==> config.mk <==
export PLATFORM = ihp-sg13g2
export DESIGN_NAME = rr_decode_arbiter
export DESIGN_NICKNAME = d
export VERILOG_FILES = /design/src/rtl/rr_decode_arbiter.sv
export SDC_FILE = /design/constraint.sdc
export NUM_CORES = 1
export LEC_CHECK = 0
export BUFFER_PORTS_ARGS = -buffer_cell sg13g2_buf_2
export CAP_MARGIN = 20
export CORE_MARGIN = 20
export CORE_UTILIZATION = 49
export DETAILED_ROUTE_END_ITERATION = 7
export PLACE_DENSITY = 0.72
export SETUP_SLACK_MARGIN = 0.2
export SYNTH_ARGS = -nofsm -noshare
export SYNTH_HDL_FRONTEND = slang
export SYNTH_SLANG_ARGS = --single-unit
==> constraint.sdc <==
create_clock -name clk -period 1.86 [get_ports clk]
set_clock_uncertainty 0.05 [all_clocks]
set_input_delay 0.372 -clock clk [delete_from_list [all_inputs] [get_ports clk]]
set_output_delay 0.372 -clock clk [all_outputs]
set_load 0.005 [all_outputs]
==> src/rtl/rr_decode_arbiter.sv <==
// Round-robin arbiter for 8 requesters driving a decoded one-hot grant.
// Optional forced revoke after HOLD_MAX grant cycles when RR_TIMEOUT_EN is defined.
module rr_decode_arbiter #(
    parameter int HOLD_MAX = 15,
    parameter int CNT_W    = 8
) (
    input  logic       clk,
    input  logic       rst_n,
    input  logic       en,
    input  logic [7:0] req,
    output logic [7:0] gnt,
    output logic [2:0] gnt_idx,
    output logic       gnt_valid,
    output logic       expired
);

    typedef enum logic {IDLE, GRANT} state_t;

    state_t     state, state_n;
    logic [2:0] ptr, ptr_n;
    logic [2:0] idx, idx_n;
    logic [7:0] gnt_q, gnt_n;
    logic       valid_q, valid_n;
    logic       exp_q, exp_n;
    logic       timeout_hit;
    logic       found;
    logic [2:0] win;
    logic [2:0] cand;

`ifdef RR_TIMEOUT_EN
    logic [CNT_W-1:0] cnt, cnt_n;
`endif

    if (HOLD_MAX < 1 || HOLD_MAX > 255 || (2 ** CNT_W) <= HOLD_MAX) begin : g_param_check
        $error("rr_decode_arbiter: HOLD_MAX must be 1..255 and fit in CNT_W bits");
    end

    // Circular priority search starting at ptr, ascending with wrap 7->0.
    always_comb begin
        found = 1'b0;
        win   = '0;
        cand  = '0;
        for (int unsigned i = 0; i < 8; i++) begin
            cand = ptr + i[2:0];
            if (!found && req[cand]) begin
                found = 1'b1;
                win   = cand;
            end
        end
    end

    always_ff @(posedge clk or negedge rst_n) begin
        if (!rst_n) begin
            state   <= IDLE;
            ptr     <= '0;
            idx     <= '0;
            gnt_q   <= '0;
            valid_q <= 1'b0;
            exp_q   <= 1'b0;
`ifdef RR_TIMEOUT_EN
            cnt     <= '0;
`endif
        end else begin
            state   <= state_n;
            ptr     <= ptr_n;
            idx     <= idx_n;
            gnt_q   <= gnt_n;
            valid_q <= valid_n;
            exp_q   <= exp_n;
`ifdef RR_TIMEOUT_EN
            cnt     <= cnt_n;
`endif
        end
    end

    always_comb begin
        state_n     = state;
        ptr_n       = ptr;
        idx_n       = idx;
        timeout_hit = 1'b0;
`ifdef RR_TIMEOUT_EN
        cnt_n       = cnt;
`endif
        unique case (state)
            IDLE: begin
                if (en && found) begin
                    state_n = GRANT;
                    idx_n   = win;
                    ptr_n   = win + 3'd1;
`ifdef RR_TIMEOUT_EN
                    cnt_n   = '0;
`endif
                end
            end
            GRANT: begin
                // A release on the limit cycle takes precedence over the revoke.
                if (!req[idx]) begin
                    state_n = IDLE;
`ifdef RR_TIMEOUT_EN
                end else if (cnt == CNT_W'(HOLD_MAX - 1)) begin
                    state_n     = IDLE;
                    timeout_hit = 1'b1;
                end else begin
                    cnt_n = cnt + CNT_W'(1);
`endif
                end
            end
            default: state_n = IDLE;
        endcase
    end

    always_comb begin
        valid_n = (state_n == GRANT);
        gnt_n   = valid_n ? (8'h01 << idx_n) : '0;
        exp_n   = timeout_hit;
    end

    assign gnt       = gnt_q;
    assign gnt_idx   = idx;
    assign gnt_valid = valid_q;
`ifdef RR_TIMEOUT_EN
    assign expired   = exp_q;
`else
    assign expired   = 1'b0;
`endif

endmodule

* Word-level counts from Yosys, hierarchy flattened
Cells that the tools add are included.
Word-level totals: flip-flop bits (word level) 15, latch bits 0, memory bits (writable) 0, memory bits (read-only) 0, input bits 11, output and inout port bits 13, logic and storage cells 79, memories kept 0
Cells by class: add/sub/neg operators 8, multipliers 0, divide/modulo/power cells 0, order comparisons 9, equal/unequal tests 0, shifts and indexed selects 1, mux-type cells 40, bitwise gates (word level) 1, reductions and logical operators 16
Operators with widths (number):
- $lt A3 B4 Y1 const B | 9
- $mux W3 | 10
- $bmux W1 S3 | 9
- $mux W1 | 19
- $add A3 B3 Y3 const B | 4
- $logic_and A1 B1 Y1 | 8
- $mux W8 | 1
- $shl A1 B3 Y8 const A | 1
- $logic_not A1 Y1 | 7
- $add A3 B1 Y3 const B | 2
- $add A3 B2 Y3 const B | 2
- $pmux W1 S2 | 1
- $reduce_and A2 Y1 | 1
- $not A1 Y1 | 1

* Logic depth before layout (Yosys ltp)
Gate-level depths: netlist of run 1.
depth after elaboration 29, depth in mapped cells 12

* Worst setup path before layout of run 1
Ideal clock, no wire load.
path type input-to-reg, from input req[1], to register gnt_q[4], in the netlist gnt[4], arrival time 1.634 ns, data required time 1.678 ns, slack 0.044 ns, cell stages on the path 11, buffers on the path 2, path through buf_2 -> mux4_1 -> nand2b_1 -> a221oi_1 -> and3_2 -> a21o_2 -> buf_8 -> a21oi_1 -> a21oi_2 -> inv_2 -> nor3_1
On the way: longest elaborated chain between the ends 29, elaborated cells on any way between the ends 56, those cells by class 1 x shift; 40 x mux; 15 x reduce/logical
Ends and longest elaborated chain:
- start, declared | line 10 | input logic [7:0] req,
- $bmux W1 S3 | line 45 | if (!found && req[cand]) begin
- $mux W1 (implied by the code) | line 45
- $mux W1 | line 45
- $logic_not A1 Y1 | line 45
- $logic_and A1 B1 Y1 | line 45
- $mux W1 | line 45
- $logic_not A1 Y1 | line 45
- $logic_and A1 B1 Y1 | line 45
- [... 15 more ...]
- $mux W1 | line 45
- $logic_and A1 B1 Y1 | line 86 | if (en && found) begin
- $mux W3 (*) | line 86
- $mux W3 (*) | line 84 | unique case (state)
- named net idx_n[1] | line 21 | logic [2:0] idx, idx_n;
- $shl A1 B3 Y8 (*) | line 114 | gnt_n = valid_n ? (8'h01 << idx_n) : '0;
- $mux W8 (*) | line 114
- named net gnt_n[4] | line 22 | logic [7:0] gnt_q, gnt_n;
- end signal, assigned | line 67 | gnt_q <= gnt_n;
- end, declared | line 22
Mark *: on every way through the listed nets, which the timed path passes. The rest lies on a longest branch. The select of a mux whose other input is x is not followed. A chain may end at the register's enable or synchronous reset.

* Final worst setup path of run 1
from register ptr[0], to register gnt_q[3], in the netlist gnt[3]
On the way: longest elaborated chain between the ends 29, elaborated cells on any way between the ends 60, those cells by class 7 x add/sub; 1 x shift; 37 x mux; 15 x reduce/logical
Ends and longest elaborated chain:
- start, declared | line 20 | logic [2:0] ptr, ptr_n;
- start signal, assigned | line 65 | ptr <= ptr_n;
- parallel branches: the longest is 28 deep, another holds $add A3 B1 Y3
- $mux W8 (*) | line 114
- named net gnt_n[3] | line 22
Mark *: on every way through the listed nets, which the timed path passes. The select of a mux whose other input is x is not followed.

==> run metrics, run 1 <==
core area=5447 µm²; Max Buffers Root-to-Sink=2; Post-Route WL=roughly 7.5 mm; DIE HEIGHT=116.2 µm; critical path class=reg2reg; worst r2r dst=gnt[3]; FP Rows=19; # diodes=0; Post-Place Cells=266; synthesized instance count=189; delay of the slowest critical-path stage=0.24 ns; WL/cell=25.09 µm; setup slack, reg-to-reg=-0.08 ns; period utilisation layout=104.4%; max cap viols=0; drt pass-1 iters=4; final instance area=3839 µm²; most common flop cell mapped by yosys=dfrbpq_1; Placer Congestion=0.5350; violated checks=setup timing; CTS tree=built; Leak=0.1268 µW; Final Core Density=70.49%; hpwl dp=5.724 mm; number of port buffers=22; R2R Path Start=ptr[0]; Critical Path Slowest Stage Cell=mux4_1; root buf cell=buf_4; Slew headroom=89.68%; Post-Syn Area=2841 µm²; R2R cell count=10; Clk Latency, worst-skew pair=0.18 ns; initial antenna violation count=0; Post-DP Area=between 3000 and 4000 µm²; Die Area=13490 µm²; status=finished, violations left; top cell type's share of synthesized area=25.86%; Overall Global Routing Usage=7.585%; fmax=0.5149 GHz; initial DRC count=approximately 170; Critical Path AT=1.95 ns; largest net degree at the start of global routing=9; RSZ-0062 raised after global routing=yes; TritonCTS Buffers=5; number of cells on the critical path=10; Worst Max-Slew Pin Slew=0.2587 ns; total grt overflow=0; cell taking the most area after synthesis=dfrbpq_1; DR DRC count=0; syn_nets=200; mean post-synth cell area=15.03 µm²; fin nets=312; layout cell share with drive strength beyond 1=23.33%; crit-path max FO=5; final worst slack=-0.08229 ns; crit-path most repeated cell=a221oi_1; Fill cells=262; Die W=116.2 µm; Slew Limit Fails=0; clock-pin slew on the worst setup and hold paths=0.04 ns; I/O pin cnt=24; Final Hold Violating Endpoints=0; post-synthesis cell type count=34; HP Class=reg2reg; Tap Count=0; top cells by count, synth=15 x dfrbpq_1, 15 x nand2_1, 14 x o21ai_1; via count=between 1500 and 2000; crit end category=register; pins over their fanout limit=0; initial core utilization=a little over half; vias in the first global route=roughly 1800; Area contributors post-synth=dfrbpq_1 26%, mux4_1 12%, mux2_1 7.7%, a221oi_1 5.1%, o21ai_1 4.5%; setup violators final=12; vias per cell=about 6.6; Sink Count=15; Crit path buffers/inverters=2; Worst setup SP type=register; CP endpoint=gnt[3]; Worst VDD drop=9017 µV; H-Tree Depth=2; synthesis-stage register bit count=15; Post-CTS Hold Fix Bufs=0; first-pass GRT wire length=11.64 mm; CP required=1.86 ns; crit path from=ptr[0]; non-filler cells, final=300; Synth Warn #=1; Antenna Nets Post-Route=0; PD cells=a little under 800 nW/µm²; worst-case hold slack=0.3674 ns; critical path, cell by cell=buf_8, mux4_1, nand2b_1, a221oi_1, and3_2, a221oi_1, a221oi_1, a21oi_2, buf_1, nor3_2; cell family with most CP delay=compound AO/OA/AOI/OAI gates; sequential share of the synthesized area=between 20% and 30%; Synth-to-Final Area Change=35.12%; Period minus WS final=1.942 ns
## power breakdown
group / switching [µW] / internal [µW]
Sequential: 80.7 / 618
Clock: 79.0 / 100
Combinational: 1070 / 1080
Total: 1230 / 1800
## repair_timing
action / in CTS / in global routing
pin swaps: 15 / 11
gates resized for setup: 15 / 7
setup buffers: 16 / 12
setup endpoints to repair: 14 / 15
## flip-flops by register name, indices dropped and copies added (netlist names)
name and flops:
gnt_valid 1, gnt_idx 3, gnt 8, ptr 3
## per-layer routing
metal	track usage [%]	vias to the layer above	routed length [µm]
Metal2	20.60	919	3888
Metal1	-	954	-
Metal5	0	-	1
Metal4	0.2102	2	513
Metal3	10.83	110	3123
## area by class of cell
type	count	area (µm²)	share of cell area, %
clock buffers	5	72.58	1.890
clock inverters	1	5.443	0.1418
inverters	9	56.25	1.465
multi-input cells	151	1931	50.28
flip-flops and latches	15	740.3	19.28
tie cells	1	7.258	0.1890
repair buffers	118	1027	26.75
## placed cells by master, fill, tap and decap left out, types with 5 or more instances in the layout
cell,n
a21o_1,5
a21oi_1,8
a221oi_1,10
a22oi_1,6
and3_1,5
buf_1,75
buf_2,36
buf_4,6
buf_8,6
dfrbpq_1,12
inv_1,6
mux2_1,11
mux4_1,9
nand2_1,15
nand2b_1,7
nor2_1,9
nor3_1,8
nor3_2,5
o21ai_1,14
or2_1,5
## logic make-up (layout without fill, tap and decap cells)
logic type | count (synthesis) | in the layout | share of synthesized area [%]
compound gates | 48 | 48 | 18.83
simple gates | 79 | 79 | 25.80
buf+inv | 22 | 133 | 7.983
flops | 15 | 15 | 25.86
other cells | 1 | 1 | 0.2554
mux | 21 | 21 | 19.73
xor+xnor | 3 | 3 | 1.533
## worst register-to-register path, stage delays in order (launching register included)
cell and delay [ns]:
dfrbpq_2 0.21, buf_8 0.09, mux4_1 0.24, nand2b_1 0.09, a221oi_1 0.23, and3_2 0.24, a221oi_1 0.12, a221oi_1 0.24
a21oi_2 0.12, buf_1 0.11, nor3_2 0.07
## worst min-delay path by stage
| stage | from | end | slack [ns] | cells past startpoint |
|---|---|---|---|---|
| 2_1_floorplan | gnt_valid | gnt_valid | 0.29 | 2 |
| 3_3_place_gp | gnt_idx[1] | gnt_idx[1] | 0.38 | 3 |
| 3_5_place_dp | gnt_idx[2] | gnt_idx[2] | 0.35 | 2 |
| 4_1_cts | rst_n | gnt[2] | 0.37 | 1 |
| 5_1_grt | rst_n | gnt[2] | 0.37 | 1 |
| 6_report | gnt_idx[2] | gnt_idx[2] | 0.37 | 2 |
## metrics by stage
stage	total power [µW]	TNS (ns)	setup slack, ns
after CTS	2850	0	0.02499
final	3024	-0.6262	-0.08229
after detailed placement	2509	-1.048	-0.1258
after floorplan	1914	0	0.05767
after global routing	3205	-1.442	-0.1465
after global placement	2453	-0.1592	-0.08271
(Power assumes the default switching activity.)
==> run 2, diff against run 1 <==
PLACE_DENSITY = 0.69   (was 0.72)
clock period = 2.5 ns   (was 1.86 ns; I/O delays follow)
==> run 2 against run 1 <==
  * The run now ends clean
  * Critical path depth is 2 lower
  * Final area shrank 20%
  * Core utilization fell by 14 points
  * Sequential power fell by 26%
  * Power shrank 41%
  * Final cell count down 26%
  * Maximum frequency is 11% lower
  * Clock-buffer cell count unchanged
  * Combinational power shrank 47%
==> run metrics, run 2 (same netlist as run 1, synthesis figures left out) <==
largest net degree at the start of global routing=9 (unchanged); crit path from=ptr[1]; WL/cell=27.48 µm (+9.5%); Clk Latency, worst-skew pair=0.18 ns (about the same); H-Tree Depth=2 (unchanged); Post-CTS Setup Bufs=0 (-16); HP Class=reg2reg; pins over their fanout limit=0 (unchanged); CP required=2.49 ns (+0.63 ns); Largest register FFs=8 (unchanged); fin nets=234 (-25%); hpwl dp=4.904 mm (-14%); number of port buffers=22 (unchanged); Placer Congestion=0.5287 (-1.2%); root buf cell=buf_4; drt pass-1 iters=4 (unchanged); RSZ-0062 raised after global routing=yes; vias per cell=7.230 (+9.3%); via count=1605 (-19%); Slew Limit Fails=0 (unchanged); total grt overflow=0 (unchanged); Overall Global Routing Usage=6.293% (-1.3 points); Final Hold Violating Endpoints=0 (unchanged); layout cell share with drive strength beyond 1=16.67% (-6.7 points); DIE HEIGHT=116.2 µm (unchanged); TritonCTS Buffers=5 (unchanged); # diodes=0 (unchanged); overall power=1791 µW (-41%); PD cells=580.8 nW/µm² (-26%); core area=5447 µm² (unchanged); Fill cells=315 (+20%); crit-path max FO=7 (+2); DR DRC count=0 (unchanged); Leak=0.1616 µW (+27%); R2R Path Start=ptr[1]; Post-Place Cells=216 (-19%); max cap viols=0 (unchanged); Die Area=13490 µm² (unchanged); critical path class=reg2reg; Critical Path AT=2.18 ns (+0.23 ns); setup TNS=0 ns (+0.6262 ns); status=finished clean; Metal2 wire length=3.061 mm (-21%); period utilisation layout=87.60% (-17 points); setup violators final=0 (-12); Antenna Nets Post-Route=0 (unchanged); Post-Route WL=6.101 mm (-19%); CTS resizes=0 (-15); I/O pin cnt=24 (unchanged); hold path startpoint=ptr[2]; Worst VDD drop=3228 µV (-64%); Worst Max-Slew Pin Slew=0.2733 ns (+0.01460 ns); Synth-to-Final Area Change=8.493%; Max Buffers Root-to-Sink=2 (unchanged); fmax=0.4566 GHz (-11%); Max Used Layer=Metal4; Period minus WS final=2.190 ns (+0.2477 ns); Sink Count=15 (unchanged); crit end category=register; Final Core Density=56.60% (-14 points); Post-CTS Hold Fix Bufs=0 (unchanged); initial DRC count=152 (-11%); vias in the first global route=1566 (-15%); first-pass GRT wire length=9.820 mm (-16%); Die W=116.2 µm (unchanged); clock-pin slew on the worst setup and hold paths=0.03 ns (about the same); FP Rows=19 (unchanged); initial core utilization=52.17% (unchanged); routed wl Metal3=2.687 mm (-14%); most frequent cells in the layout=25 x buf_2, 15 x nand2_1, 15 x dfrbpq_1, 15 x buf_1, 14 x o21ai_1; Tap Count=0 (unchanged); Metal4 wire length=353 µm (-31%); commonest non-fill, non-tap cell in the layout=buf_2; Slew headroom=89.10% (-0.58 points); CTS tree=built; Worst setup SP type=register; initial antenna violation count=0 (unchanged); non-filler cells, final=222 (-26%)
-- run 2: metrics by stage --
stage / area (µm²) / setup slack [ns] / hold slack (ns)
floorplan: 2841 / 0.5561 / 0.2856
global placement: 3003 / 0.3380 / 0.3149
detailed placement: 3003 / 0.2005 / 0.3296
CTS: 3081 / 0.3065 / 0.3420
global route: 3083 / 0.1862 / 0.3771
finish: 3083 / 0.3100 / 0.3331
-- run 2: power by group --
group	internal, µW	switching [µW]	total, µW
Sequential	455	64.4	520
Clock	74.3	54.4	129
Combinational	524	618	1140
-- run 2: critical path: stages (launching register included) --
cell      delay [ns]
dfrbpq_1        0.32
buf_1           0.21
mux4_1          0.33
a221oi_1        0.27
and3_2          0.24
a221oi_1        0.11
a221oi_1        0.27
a21oi_2         0.13
nor3_1          0.13
-- run 2: metal layers --
layer	GRT usage [%]	vias up
Metal1	-	793
Metal2	16.25	735
Metal3	9.740	77
Metal4	0	0
Metal5	0	-
-- run 2: area by class of cell --
class                      count  area [µm²]  area share [%]
clock inverter                 1       5.443          0.1766
inverter                       9       54.43           1.766
sequential                    15       734.8           23.84
clock buffer                   5       72.58           2.354
timing repair buffer          40       335.7           10.89
multi-input combinational    151        1872           60.74
tie                            1       7.258          0.2354
-- run 2: worst paths after layout --
kind | cells after the start | slack (ns) | endpoint
setup reg to reg | 8 | 0.31 | gnt[7]
setup / recovery | 8 | 0.31 | gnt[7]
min in group asynchronous | 1 | 0.52 | gnt[3]
max in group asynchronous | 2 | 1.60 | ptr[0]
hold / removal | 2 | 0.33 | ptr[2]
hold reg to reg | 2 | 0.33 | ptr[2]
==> run 3, diff against run 2 <==
GPL_TIMING_DRIVEN = 0   (was unset)
==> run 3 against run 2 <==
  * Global-route usage grew 0.41 points
  * Sequential share of layout area down 1.7 points
  * Non-clock buffer count rose by 22
  * Critical path type unchanged
  * Critical endpoint is now gnt[1]
  * Largest cell class unchanged
==> run metrics, run 3 (same netlist as run 1, synthesis figures left out) <==
status=finished clean; critical path class=reg2reg; via count=1765 (+10%); DR DRC count=0 (unchanged); Fill cells=322 (+2.2%); clock-pin slew on the worst setup and hold paths=0.04 ns (about the same); Placer Congestion=0.5208 (-1.5%); Worst Hold Depth=2 (unchanged); Clk Latency, worst-skew pair=0.18 ns (about the same); Synth-to-Final Area Change=16.92%; vias per cell=7.234 (about the same); Post-Route WL=6.699 mm (+9.8%); CTS tree=built; initial DRC count=107 (-30%); overall power=1955 µW (+9.2%); RSZ-0062 raised after global routing=no; core area=5447 µm² (unchanged); Largest register FFs=8 (unchanged); setup violators final=0 (unchanged); R2R cell count=11 (+3); Critical Path AT=2.22 ns (+0.04 ns); hold path startpoint=gnt_valid; Metal4 wire length=541 µm (+53%); final worst slack=0.2660 ns (-0.04403 ns); Setup WS pre-CTS=0.01867 ns (-0.1819 ns); Metal2 wire length=3.244 mm (+6.0%); TritonCTS Buffers=5 (unchanged); pins over their fanout limit=0 (unchanged); WL/cell=27.45 µm (about the same); Post-DP Area=3124 µm² (+4.0%); Slew headroom=89.79% (+0.69 points); Worst VDD drop=4826 µV (+50%); Overall Global Routing Usage=6.706% (+0.41 points); max cap viols=0 (unchanged); # diodes=0 (unchanged); root buf cell=buf_4; Period minus WS final=2.234 ns (+0.04403 ns); vias in the first global route=1668 (+6.5%); Worst setup SP type=register; initial antenna violation count=0 (unchanged); Final Hold Violating Endpoints=0 (unchanged); final instance area=3322 µm² (+7.8%); Max Buffers Root-to-Sink=2 (unchanged); crit end category=register; number of port buffers=20 (-9.1%); fmax=0.4476 GHz (-2.0%); H-Tree Depth=2 (unchanged); most frequent cells in the layout=29 x buf_2, 28 x buf_1, 15 x nand2_1, 15 x dfrbpq_1, 14 x o21ai_1; first-pass GRT wire length=10.56 mm (+7.5%); FP Rows=19 (unchanged); Post-CTS Hold Fix Bufs=0 (unchanged); total grt overflow=0 (unchanged); drt pass-1 iters=4 (unchanged); commonest non-fill, non-tap cell in the layout=buf_2; period utilisation layout=89.36% (+1.8 points); fin nets=256 (+9.4%); CP required=2.49 ns (about the same); setup TNS=0 ns (unchanged); Tap Count=0 (unchanged); largest net degree at the start of global routing=9 (unchanged); Die W=116.2 µm (unchanged); initial core utilization=52.17% (unchanged); crit-path max FO=8 (+1); non-filler cells, final=244 (+9.9%); HP Class=reg2reg; routed wl Metal3=2.913 mm (+8.4%); I/O pin cnt=24 (unchanged); Slew Limit Fails=0 (unchanged); DIE HEIGHT=116.2 µm (unchanged); R2R Path Start=ptr[0]; worst r2r dst=gnt[1]; Post-Place Cells=223 (+3.2%); Sink Count=15 (unchanged); Leak=0.1459 µW (-9.7%); PD cells=588.5 nW/µm² (+1.3%); Min-Delay Endpoint=gnt_valid; Die Area=13490 µm² (unchanged); setup slack, reg-to-reg=0.27 ns (-0.04 ns); layout cell share with drive strength beyond 1=18.85% (+2.2 points); Antenna Nets Post-Route=0 (unchanged); hpwl dp=5.106 mm (+4.1%); Worst Max-Slew Pin Slew=0.2560 ns (-0.01731 ns)
## run 3: what timing repair did
action                                  in CTS  in global routing
setup buffers                                2                 13
pin swaps                                    2                  7
resized for setup                            2                  2
endpoints found under the setup margin       8                  9
## run 3: metal layers
layer	vias to the layer above	GRT usage [%]	share of wire, %
Metal1	838	-	-
Metal2	829	17.44	48
Metal3	98	10.26	43
Metal4	0	0.03503	8.1
Metal5	-	0	0
## run 3: worst max-delay path, stage by stage, from the launching register on
cell	delay [ns]
dfrbpq_1	0.21
buf_4	0.12
buf_1	0.19
nand2_1	0.14
xnor2_1	0.21
mux2_1	0.23
and2_1	0.13
a221oi_1	0.28
nand3_1	0.19
a21oi_2	0.15
inv_2	0.08
nor3_1	0.12
## run 3: area by class of cell
class | instances | area (µm²) | share of cell area [%]
tie cells | 1 | 7.258 | 0.2185
multi-input cells | 151 | 1872 | 56.36
plain buffers | 13 | 172.4 | 5.188
repair buffers | 49 | 402.8 | 12.12
flip-flops and latches | 15 | 734.8 | 22.12
clock buffers | 5 | 72.58 | 2.185
inverters | 9 | 54.43 | 1.638
clock inverters | 1 | 5.443 | 0.1638
## run 3: per-stage QoR
| stage | hold slack, ns | util, % |
|---|---|---|
| after floorplan | 0.2856 | - |
| after global placement | 0.3197 | 55.50 |
| after detailed placement | 0.3334 | 57.36 |
| after CTS | 0.3510 | 59.16 |
| after global routing | 0.3875 | 60.99 |
| final | 0.3561 | 60.99 |
## run 3: worst max path at each step
| stage | startpoint | to | slack, ns |
|---|---|---|---|
| after floorplan | req[1] | gnt[4] | 0.56 |
| after global placement | req[4] | gnt[7] | 0.25 |
| after detailed placement | req[1] | gnt[0] | 0.02 |
| after CTS | ptr[1] | gnt[6] | 0.25 |
| after global routing | ptr[0] | gnt[0] | 0.14 |
| final | ptr[0] | gnt[1] | 0.27 |
## run 3: report_power, final
group | total, µW | switching, µW | internal, µW
clock | 129 | 54.2 | 74.3
combinational | 1330 | 706 | 626
sequential | 495 | 39.5 | 455
total | 1960 | 800 | 1160
